### config.mk
export PLATFORM = ihp-sg13g2
export DESIGN_NAME = tdm_demux8
export DESIGN_NICKNAME = d
export VERILOG_FILES = /design/src/rtl/tdm_demux8.sv
export SDC_FILE = /design/constraint.sdc
export NUM_CORES = 1
export LEC_CHECK = 0
export BUFFER_PORTS_ARGS = -buffer_cell sg13g2_buf_2
export CAP_MARGIN = 20
export CORE_MARGIN = 22
export CORE_UTILIZATION = 45
export CTS_BUF_LIST = sg13g2_buf_4 sg13g2_buf_8
export DETAILED_ROUTE_END_ITERATION = 6
export GPL_ROUTABILITY_DRIVEN = 0
export GPL_TIMING_DRIVEN = 0
export HOLD_SLACK_MARGIN = 0.08
export PLACE_DENSITY = 0.71
export SLEW_MARGIN = 20
export SYNTH_ARGS = -nofsm -noshare
export SYNTH_HDL_FRONTEND = slang
export SYNTH_SLANG_ARGS = --single-unit
### constraint.sdc
create_clock -name clk -period 2.9 [get_ports clk]
set_input_delay 0.145 -clock clk [delete_from_list [all_inputs] [get_ports clk]]
set_output_delay 0.145 -clock clk [all_outputs]
set_load 0.02 [all_outputs]
### src/rtl/tdm_demux8.sv
// tdm_demux8: 1-to-8 TDM demultiplexer with frame-lock FSM,
// atomic frame publish and a saturating alignment-error counter.
module tdm_demux8 #(
  parameter int WIDTH = 1,
  parameter int ERRW  = 8
) (
  input  logic               clk,
  input  logic               rst_n,
  input  logic [WIDTH-1:0]   din,
  input  logic               din_valid,
  input  logic               frame_sync,
  output logic [WIDTH-1:0]   d0,
  output logic [WIDTH-1:0]   d1,
  output logic [WIDTH-1:0]   d2,
  output logic [WIDTH-1:0]   d3,
  output logic [WIDTH-1:0]   d4,
  output logic [WIDTH-1:0]   d5,
  output logic [WIDTH-1:0]   d6,
  output logic [WIDTH-1:0]   d7,
  output logic [7:0]         ch_valid,
  output logic [8*WIDTH-1:0] frame_out,
  output logic               frame_valid,
  output logic               locked,
  output logic [2:0]         slot,
  output logic               sync_err,
  output logic [ERRW-1:0]    err_cnt
);

  typedef enum logic {
    HUNT,
    LOCKED
  } state_t;

  state_t             r_state;
  state_t             w_state_nxt;
  logic [2:0]         r_slot;
  logic [2:0]         w_slot_nxt;
  logic [2:0]         w_wr_slot;
  logic               w_wr;
  logic               w_err;
  logic               w_pub;
  logic [WIDTH-1:0]   r_d [8];
  logic [7:0]         r_ch_valid;
  logic [8*WIDTH-1:0] r_frame;
  logic [8*WIDTH-1:0] w_frame;
  logic               r_fv;
  logic               r_serr;
  logic [ERRW-1:0]    r_cnt;

  always_comb begin
    w_state_nxt = r_state;
    w_slot_nxt  = r_slot;
    w_wr_slot   = r_slot;
    w_wr        = 1'b0;
    w_err       = 1'b0;
    w_pub       = 1'b0;
    if (din_valid) begin
      unique case (r_state)
        HUNT: begin
          if (frame_sync) begin
            w_wr        = 1'b1;
            w_wr_slot   = 3'd0;
            w_slot_nxt  = 3'd1;
            w_state_nxt = LOCKED;
          end
        end
        LOCKED: begin
          if (frame_sync) begin
            // early sync realigns onto the new frame
            w_wr       = 1'b1;
            w_wr_slot  = 3'd0;
            w_slot_nxt = 3'd1;
            w_err      = (r_slot != 3'd0);
          end else if (r_slot == 3'd0) begin
            w_err       = 1'b1;
            w_slot_nxt  = 3'd0;
            w_state_nxt = HUNT;
          end else begin
            w_wr       = 1'b1;
            w_slot_nxt = r_slot + 3'd1;
            w_pub      = (r_slot == 3'd7);
          end
        end
        default: w_state_nxt = HUNT;
      endcase
    end
  end

  // slot 7 comes straight from din so the frame is whole this edge
  assign w_frame = {din, r_d[6], r_d[5], r_d[4],
                    r_d[3], r_d[2], r_d[1], r_d[0]};

  always_ff @(posedge clk or negedge rst_n) begin
    if (!rst_n) begin
      r_state    <= HUNT;
      r_slot     <= 3'd0;
      r_ch_valid <= '0;
      r_frame    <= '0;
      r_fv       <= 1'b0;
      r_serr     <= 1'b0;
      r_cnt      <= '0;
      for (int i = 0; i < 8; i++) begin
        r_d[i] <= '0;
      end
    end else begin
      r_state    <= w_state_nxt;
      r_slot     <= w_slot_nxt;
      r_ch_valid <= w_wr ? (8'b1 << w_wr_slot) : 8'b0;
      r_fv       <= w_pub;
      r_serr     <= w_err;
      if (w_wr) begin
        r_d[w_wr_slot] <= din;
      end
      if (w_pub) begin
        r_frame <= w_frame;
      end
      if (w_err && (r_cnt != '1)) begin
        r_cnt <= r_cnt + 1'b1;
      end
    end
  end

  assign d0          = r_d[0];
  assign d1          = r_d[1];
  assign d2          = r_d[2];
  assign d3          = r_d[3];
  assign d4          = r_d[4];
  assign d5          = r_d[5];
  assign d6          = r_d[6];
  assign d7          = r_d[7];
  assign ch_valid    = r_ch_valid;
  assign frame_out   = r_frame;
  assign frame_valid = r_fv;
  assign locked      = (r_state == LOCKED);
  assign slot        = r_slot;
  assign sync_err    = r_serr;
  assign err_cnt     = r_cnt;

endmodule

# Yosys cells after proc, flatten, opt, wreduce, memory -nomap -nowiden

Index checks and enable logic that the tools add are counted.

Flip-flop bits (word level): 38
Input bits: 5
Output and inout port bits: 38
Logic and storage cells: 53

$add $sub $neg: 2
Order comparisons: 2
Eq/ne operators: 3
Shift-type cells: 1
Muxes and demuxes: 23
Bitwise gates (word level): 2
Reduce and logical (&&, ||, !) cells: 5

Operator list:

| kind                | number |
|---|---|
| $mux 3              | 5 |
| $mux 1              | 13 |
| $add 8x1->8 const B | 1 |
| $bwmux 8            | 1 |
| $mux 8              | 1 |
| $ne 8x8->1 const B  | 1 |
| $shl 1x3->8 const A | 1 |
| $pmux 3 s2          | 1 |
| $ge 4x4->1 const B  | 1 |
| $lt 4x1->1 const B  | 1 |
| $not 3->4           | 1 |
| $add 3x1->3 const B | 1 |
| $demux 1 s3         | 1 |
| $eq 3x3->1 const B  | 1 |
| $logic_not 3->1     | 1 |
| $reduce_bool 3->1   | 1 |
| $logic_and 1x1->1   | 2 |
| $ne 2x2->1 const B  | 1 |
| $pmux 1 s2          | 1 |
| $reduce_and 2->1    | 1 |
| $not 1->1           | 1 |

# Depth between registers and ports, before layout

Gate-level depths: netlist of the first run.

Word-level depth: 8
Gate-level depth with buffers: 5
Gate-level depth less buffers: 4

# Least setup slack after synthesis of the first run

No wires, ideal clock.

Path type: register to register
Start: register r_slot[2] (netlist: slot[2])
End: register r_cnt[6] (netlist: err_cnt[6])
Setup time: 122 ps
Arrival: 923 ps
Required time: 2778 ps
Slack: 1854 ps
Cell stages (with the launch flop): 5
Path buffers: 0
Period minus slack after synthesis: 1046 ps
Cell sequence: dfrbpq_1 nor3_2 mux2_2 nor3_2 mux2_1

Cells in the longest elaborated chain, start to end: 6
Elaborated cells between the ends (all ways): 7
Classes of those cells: mux (4); reduce/logical (3)

RTL lines:

| item                     | line | RTL |
|---|---|---|
| start: declaration       | 36   | `logic [2:0] r_slot;` |
| start signal: assignment | 107  | `r_slot <= w_slot_nxt;` |
| $logic_not 3->1          | 74   | `end else if (r_slot == 3'd0) begin` |
| $mux 1                   | 74   |  |
| $mux 1 (*)               | 68   | `if (frame_sync) begin` |
| $mux 1 (*)               | 58   | `unique case (r_state)` |
| $mux 1 (*)               | 57   | `if (din_valid) begin` |
| $logic_and 1x1->1 (*)    | 117  | `if (w_err && (r_cnt != '1)) begin` |
| end signal: assignment   | 118  | `r_cnt <= r_cnt + 1'b1;` |
| end: declaration         | 48   | `logic [ERRW-1:0] r_cnt;` |

Mark *: on every way between the ends. The rest lies on a longest branch, timed or not.
A chain may end at the register's enable or synchronous reset.

# Worst setup path after layout of the first run

Start: input din_valid
End: register r_frame[3] (netlist: frame_out[3])

Cells in the longest elaborated chain, start to end: 1

RTL lines:

| item                   | line | RTL |
|---|---|---|
| start: declaration     | 10   | `input logic din_valid,` |
| $mux 1                 | 57   |  |
| via w_pub              | 41   | `logic w_pub;` |
| end signal: assignment | 115  | `r_frame <= w_frame;` |
| end: declaration       | 44   | `logic [8*WIDTH-1:0] r_frame;` |

The timed path passes the listed nets, and every way through them passes these cells.

==> results of run 1 <==
-- power by group --
part / switching [µW] / total, µW / internal (µW)
Combinational: 195 / 351 / 156
Sequential: 69.6 / 910 / 840
Clock: 114 / 231 / 118
Total: 378 / 1490 / 1110
-- timing repair --
item                                    CTS  global route
hold endpoints to repair                  0             1
resized for setup                         0             0
hold buffers                              0             1
endpoints found under the setup margin    0             0
-- cells by family after synthesis --
logic type | share of synthesized area
DFF | 0.6283
and+or+nand+nor | 0.1403
AOI/OAI and AO/OA | 0.04719
xor gates and xnor gates | 0.005171
muxes | 0.1429
buffers and inverters | 0.03620
-- cells in the final DEF (no fill, tap or decap), types with 6 or more instances in the layout --
cell type / n
buf_1: 11
dfrbpq_1: 36
o21ai_1: 6
mux2_1: 21
nor2_1: 7
buf_4: 10
nor3_2: 6
inv_1: 13
nand2_1: 7
buf_2: 41
-- how the worst max path moves through the flow --
stage | from | to | slack (ns) | cells after the start
finish | din_valid | frame_out[3] | 1.43 | 8
global route | din_valid | frame_out[4] | 1.38 | 8
CTS | slot[1] | frame_out[4] | 1.58 | 6
detailed placement | slot[1] | frame_out[4] | 1.60 | 6
global placement | slot[2] | err_cnt[6] | 1.83 | 4
floorplan | slot[2] | err_cnt[6] | 1.85 | 4
-- critical path: cells and delay by family --
kind          cells  cell delay (ns)
simple gates      2             0.30
mux               1             0.22
buf+inv           5             0.92
-- sequential cells by signal, indices dropped and copies added, names as in the netlist, 3 cells and up --
| name | cells |
|---|---|
| ch_valid | 8 |
| slot | 3 |
| err_cnt | 8 |
| frame_out | 7 |
-- cell type report --
cell class | count | share of cell area
Clock buffer | 9 | 0.03828
Clock inverter | 4 | 0.006380
Timing Repair Buffer | 51 | 0.1329
Inverter | 9 | 0.01435
Multi-Input combinational cell | 73 | 0.2759
Sequential cell | 36 | 0.5167
Buffer | 4 | 0.01542
-- per-stage QoR --
step / cell area (µm²) / setup slack (ns)
2_1_floorplan: 2807 / 1.854
3_3_place_gp: 3179 / 1.826
3_5_place_dp: 3244 / 1.601
4_1_cts: 3397 / 1.579
5_1_grt: 3413 / 1.382
6_report: 3413 / 1.426
-- per-layer routing --
metal,vias up,share of wire
Metal5,-,0
Metal4,0,0.0030
Metal3,4,0.45
Metal2,492,0.54
Metal1,572,-
==> PnR_summary.wiki, run 1 <==
{| class="wikitable"
! Metric !! Value
|-
| Total Die Area || 15,120 µm²
|-
| Vias per inst || approximately 5.7
|-
| Launch instance of the worst min-delay path || frame_sync
|-
| Grt ovf || 0
|-
| Number of detailed-route iterations in the first pass || 4
|-
| Most numerous cell types in the synthesized netlist || 36 x dfrbpq_1, 21 x mux2_1, 9 x inv_1
|-
| Number of standard-cell rows in the floorplan || 20
|-
| Max Freq || between 600 and 700 MHz
|-
| # placed instances || 172
|-
| Cell taking the most area after synthesis || dfrbpq_1
|-
| Metal3 track demand over resource in global routing || 0.07747
|-
| Setup repair after global routing missed its margin || no
|-
| CP arrival || between 1.5 and 2 ns
|-
| Crit Reg-Reg Endpoint || frame_out[3]
|-
| Number of nets at the end of the flow || 189
|-
| Port buffer count || 41
|-
| Avg Synthesized Cell Area || 23.01 µm²
|-
| Routed length per placed instance || roughly 27 µm
|-
| Antenna violations before repair || 0
|-
| Pins over their fanout limit || 0
|-
| Worst IR Drop VDD || around 4500 µV
|-
| Top-count cell post-synth || dfrbpq_1
|-
| Total power || roughly 1500 µW
|-
| Master cell of the clock root buffer || buf_4
|-
| Final hold violation count || 0
|-
| Final worst path period share || 0.5082
|-
| Number of distinct library cells after synthesis || 24
|-
| Number of storage elements in the synthesis netlist || 36
|-
| Number of stages on the worst hold path || 2
|-
| Most Used Layer, Global Route || Metal2
|-
| Transition at the pin with the smallest max-transition slack || 0.2396 ns
|-
| Number of cells produced by synthesis || approximately 120
|-
| Metal4 wirelength from detailed routing || around 15 µm
|-
| Via count of the first global-routing pass || 1,167
|-
| Global-route wire length before repair || about 7700 µm
|-
| Final Util || 0.5735
|-
| CP Max Fanout || 8
|-
| Starting DRC count in detailed routing || 29
|-
| Sequential cell area || around 1800 µm²
|-
| Required time worst endpoint || 3.00 ns
|-
| Core box area || about 6000 µm²
|-
| Outcome || complete, no violations
|-
| Metal4 Track Usage GR || 0
|-
| Total power per unit cell area || ~440 nW/µm²
|-
| TritonCTS Sinks || 36
|-
| Max clock buf depth || 2
|-
| Amount of wire on Metal3 after detailed routing || between 2000 and 2500 µm
|-
| Clock tree skew after final layout || approximately 0.0057 ns
|-
| Estimated wirelength of the detail-placed design || ~3900 µm
|-
| Startpoint type of the worst setup path || primary input
|-
| Syn Nets || approximately 130
|-
| Via count || about 1,100
|-
| Area share of the leading cell type in the synthesized netlist || 0.6283
|-
| Worst Hold Path EP || ch_valid[2]
|-
| Number of tap cells added at floorplan || 0
|-
| Area occupied by multi-input gates || 941.7 µm²
|-
| Filler-free cell count of the finished design || approximately 190
|-
| Min Hold Slack || ~0.13 ns
|-
| Main synth FF type || dfrbpq_1
|-
| Final wirelength || 5022 µm
|-
| Setup bufs post-CTS || 0
|-
| Number of remaining DRC errors || 0
|-
| Sequential cell area fraction in the yosys report || 0.6283
|-
| Critical path's slowest cell || dlygate4sd3_1
|-
| Initial cell density of the core || 0.4716
|-
| Global router's overall resource usage || 0.04719
|-
| Class of the most critical hold timing path || in -> reg
|-
| Total negative slack for setup checks || 0 ns
|-
| Count of H-tree levels built during CTS || 3
|-
| Number of setup violations in the final report || 0
|-
| Most frequent cell on the critical path || buf_1
|-
| Inserted Clock Buffers || 9
|-
| Syn-to-layout area delta || 21.59%
|-
| Min cycle time layout || approximately 1.5 ns
|-
| Top cells by area, synth || dfrbpq_1 63%, mux2_1 14%, nor3_2 3.5%, o21ai_1 1.9%, nand2_1 1.8%
|-
| Number of synthesis warnings || 1
|-
| Post-synthesis instance area || 2807 µm²
|-
| Cell-by-cell listing of the critical path || dlygate4sd3_1, buf_8, buf_1, nand2_1, nor3_2, buf_4, buf_1, mux2_1
|-
| I/O pin count || 43
|-
| Crit-path max cell delay || around 0.36 ns
|-
| Start of the worst register-to-register path || slot[1]
|-
| Leakage Power || between 0.15 and 0.2 µW
|-
| Die Ht || between 100 and 150 µm
|-
| Clock network latency to the later pin of the worst-skew pair || roughly 0.22 ns
|-
| Clock tree from TritonCTS || built
|-
| Final ANT Viol Nets || 0
|-
| Wl on Metal2 || 2729 µm
|-
| Number of pins exceeding their max-slew limit in the final report || 0
|-
| Slew HR || 0.9044
|-
| Max-Cap Viols || 0
|-
| Global Route Metal2 Usage || 0.1160
|-
| Clk slew on worst S/H paths || 0.04 ns
|-
| Die Wd || 123.0 µm
|-
| Register-to-Register Path Depth || 6
|-
| Worst setup path category || in -> reg
|-
| Reg2Reg Setup Slack || between 1.5 and 2 ns
|-
| Fraction of layout cells with a size suffix above 1 || 0.3387
|-
| Maximum number of pins on one net before global-route repair || 9
|-
| Fill cell instance count of the final layout || roughly 320
|-
| Diode insertion count for antenna repair || 0
|-
| Type of element capturing the critical path || flip-flop
|}
No activity file was read; power rests on OpenSTA's default activity.
==> run 2, diff against run 1 <==
--- a/config.mk
+++ b/config.mk
@@ -14,7 +14,7 @@
 export GPL_ROUTABILITY_DRIVEN = 0
 export GPL_TIMING_DRIVEN = 0
 export HOLD_SLACK_MARGIN = 0.08
-export PLACE_DENSITY = 0.71
+export PLACE_DENSITY = 0.74
 export SLEW_MARGIN = 20
 export SYNTH_ARGS = -nofsm -noshare
 export SYNTH_HDL_FRONTEND = slang
==> constraint.sdc (replaced) <==
create_clock -name clk -period 1.3 [get_ports clk]
set_input_delay 0.065 -clock clk [delete_from_list [all_inputs] [get_ports clk]]
set_output_delay 0.065 -clock clk [all_outputs]
set_load 0.02 [all_outputs]
==> PnR_summary.wiki, run 2 (same netlist as run 1, synthesis figures left out) <==
{| class="wikitable"
! Metric !! Value
|-
| Clock tree from TritonCTS || built
|-
| Most common cell after layout, fill and taps aside || buf_2
|-
| Final worst path period share || 0.9261
|-
| CP Max Fanout || 8
|-
| Global-route wire length before repair || about 7700 µm
|-
| Fill cell instance count of the final layout || roughly 310
|-
| TritonCTS Sinks || 36
|-
| Clock tree skew after final layout || approximately 0.005 ns
|-
| Startpoint type of the worst setup path || flip-flop
|-
| Number of detailed-route iterations in the first pass || 4
|-
| Routed length per placed instance || 25.80 µm
|-
| Crit-path max cell delay || ~0.19 ns
|-
| Max Freq || slightly above 800 MHz
|-
| Final wirelength || 4824 µm
|-
| Slew HR || 0.9082
|-
| Area occupied by multi-input gates || approximately 940 µm²
|-
| Worst setup path category || reg -> reg
|-
| Fraction of layout cells with a size suffix above 1 || 0.3422
|-
| Global router's overall resource usage || 0.04547
|-
| Maximum number of pins on one net before global-route repair || 9
|-
| Max clock buf depth || 2
|-
| Setup repair after global routing missed its margin || no
|-
| Setup bufs post-CTS || 0
|-
| Total Die Area || about 15,000 µm²
|-
| Grt ovf || 0
|-
| Leakage Power || around 0.18 µW
|-
| Die Wd || between 100 and 150 µm
|-
| Top sig layer || Metal5
|-
| Vias per inst || 5.727
|-
| Outcome || complete, no violations
|-
| Worst IR Drop VDD || approximately 5100 µV
|-
| CP arrival || 1.30 ns
|-
| Sequential cell area || around 1800 µm²
|-
| Critical path's slowest cell || dfrbpq_1
|-
| Number of remaining DRC errors || 0
|-
| Required time worst endpoint || 1.40 ns
|-
| Min cycle time layout || around 1.2 ns
|-
| Starting DRC count in detailed routing || 36
|-
| Transition at the pin with the smallest max-transition slack || around 0.23 ns
|-
| Total power per unit cell area || between 900 and 1000 nW/µm²
|-
| Number of pins exceeding their max-slew limit in the final report || 0
|-
| Final hold violation count || 0
|-
| Core box area || around 6000 µm²
|-
| Final ANT Viol Nets || 0
|-
| Amount of wire on Metal3 after detailed routing || 2158 µm
|-
| Total negative slack for setup checks || 0 ns
|-
| Port buffer count || between 40 and 50
|-
| Number of nets at the end of the flow || between 150 and 200
|-
| Wl on Metal2 || 2590 µm
|-
| Class of the most critical hold timing path || in -> reg
|-
| Via count || roughly 1,100
|-
| Master cell of the clock root buffer || buf_4
|-
| I/O pin count || 43
|-
| Clock network latency to the later pin of the worst-skew pair || 0.22 ns
|-
| Pins over their fanout limit || 0
|-
| Leading cell types in the layout, fill and taps excluded || 42 x buf_2, 36 x dfrbpq_1, 21 x mux2_1
|-
| Die Ht || approximately 120 µm
|-
| Number of standard-cell rows in the floorplan || 20
|-
| Syn-to-layout area delta || 22.24%
|-
| Diode insertion count for antenna repair || 0
|-
| Max-Cap Viols || 0
|-
| Via count of the first global-routing pass || ~1,100
|-
| Cell-by-cell listing of the critical path || buf_1, nand2_1, nor3_2, buf_4, buf_2, mux2_1
|-
| Antenna violations before repair || 0
|-
| Metal4 wirelength from detailed routing || 51 µm
|-
| Type of element capturing the critical path || flip-flop
|-
| Count of H-tree levels built during CTS || 3
|-
| Clk slew on worst S/H paths || roughly 0.040 ns
|-
| Inserted Clock Buffers || 9
|-
| Final Util || 0.5765
|-
| Number of setup violations in the final report || 0
|-
| Number of tap cells added at floorplan || 0
|-
| Initial cell density of the core || 0.4716
|-
| Estimated wirelength of the detail-placed design || approximately 3800 µm
|}
[run 2: cell count changes in the layout (fill, tap and decap cells not counted), sizes merged]
cell         before  now
dlygate4sd3       1    2
[run 2: stage by stage]
stage | setup slack (ns) | cell area, µm² | hold slack (ns) | total power [µW] | instances
after floorplan | 0.2543 | 2807 | 0.1286 | 2501 | 122
final | 0.09604 | 3431 | 0.09887 | 3330 | 187
after global placement | 0.2323 | 3179 | 0.2523 | 2808 | 163
after detailed placement | 0.01029 | 3244 | 0.2388 | 2849 | 172
after CTS | 0.0008035 | 3429 | 0.09190 | 3365 | 187
after global routing | 0.03848 | 3431 | 0.08890 | 3485 | 187
[run 2: final cells by class]
| cell class | count | share of cell area |
|---|---|---|
| buffer | 4 | 0.01534 |
| timing repair buffer | 52 | 0.1375 |
| inverter | 9 | 0.01428 |
| multi-input combinational | 73 | 0.2745 |
| clock inverter | 4 | 0.006346 |
| clock buffer | 9 | 0.03808 |
| sequential | 36 | 0.5140 |
[run 2: path summary, 6_finish.rpt]
check | cells after the start | slack [ns] | endpoint | startpoint
max in group asynchronous | 4 | 0.57 | d2 | rst_n
min in group asynchronous | 2 | 0.18 | frame_out[2] | rst_n
worst min register to register | 2 | 0.30 | slot[1] | slot[1]
worst max-delay path | 6 | 0.1 | frame_out[0] | slot[1]
worst max register to register | 6 | 0.1 | frame_out[0] | slot[1]
worst min-delay path | 2 | 0.1 | d4 | din
[run 2: metal layers]
layer / track usage / vias up
Metal1: - / 575
Metal2: 0.1117 / 478
Metal3: 0.07471 / 15
Metal4: 0 / 3
Metal5: 0 / -
[run 2: timing repair]
action / CTS / global route
hold endpoints to repair: 4 / 0
hold buffers: 2 / 0
resized for setup: 0 / 1
setup endpoints to repair: 0 / 8
[run 2: critical path: cells and delay by family (launching register included)]
kind	cells	cell delay, ns
multiplexers	1	0.19
buffers and inverters	3	0.43
AND/OR/NAND/NOR	2	0.28
flip-flops	1	0.19
[run 2: power breakdown]
group          internal (µW)  total [µW]  switching [µW]
Combinational            350         784             434
Sequential              1870        2040             162
Clock                    263         510             247
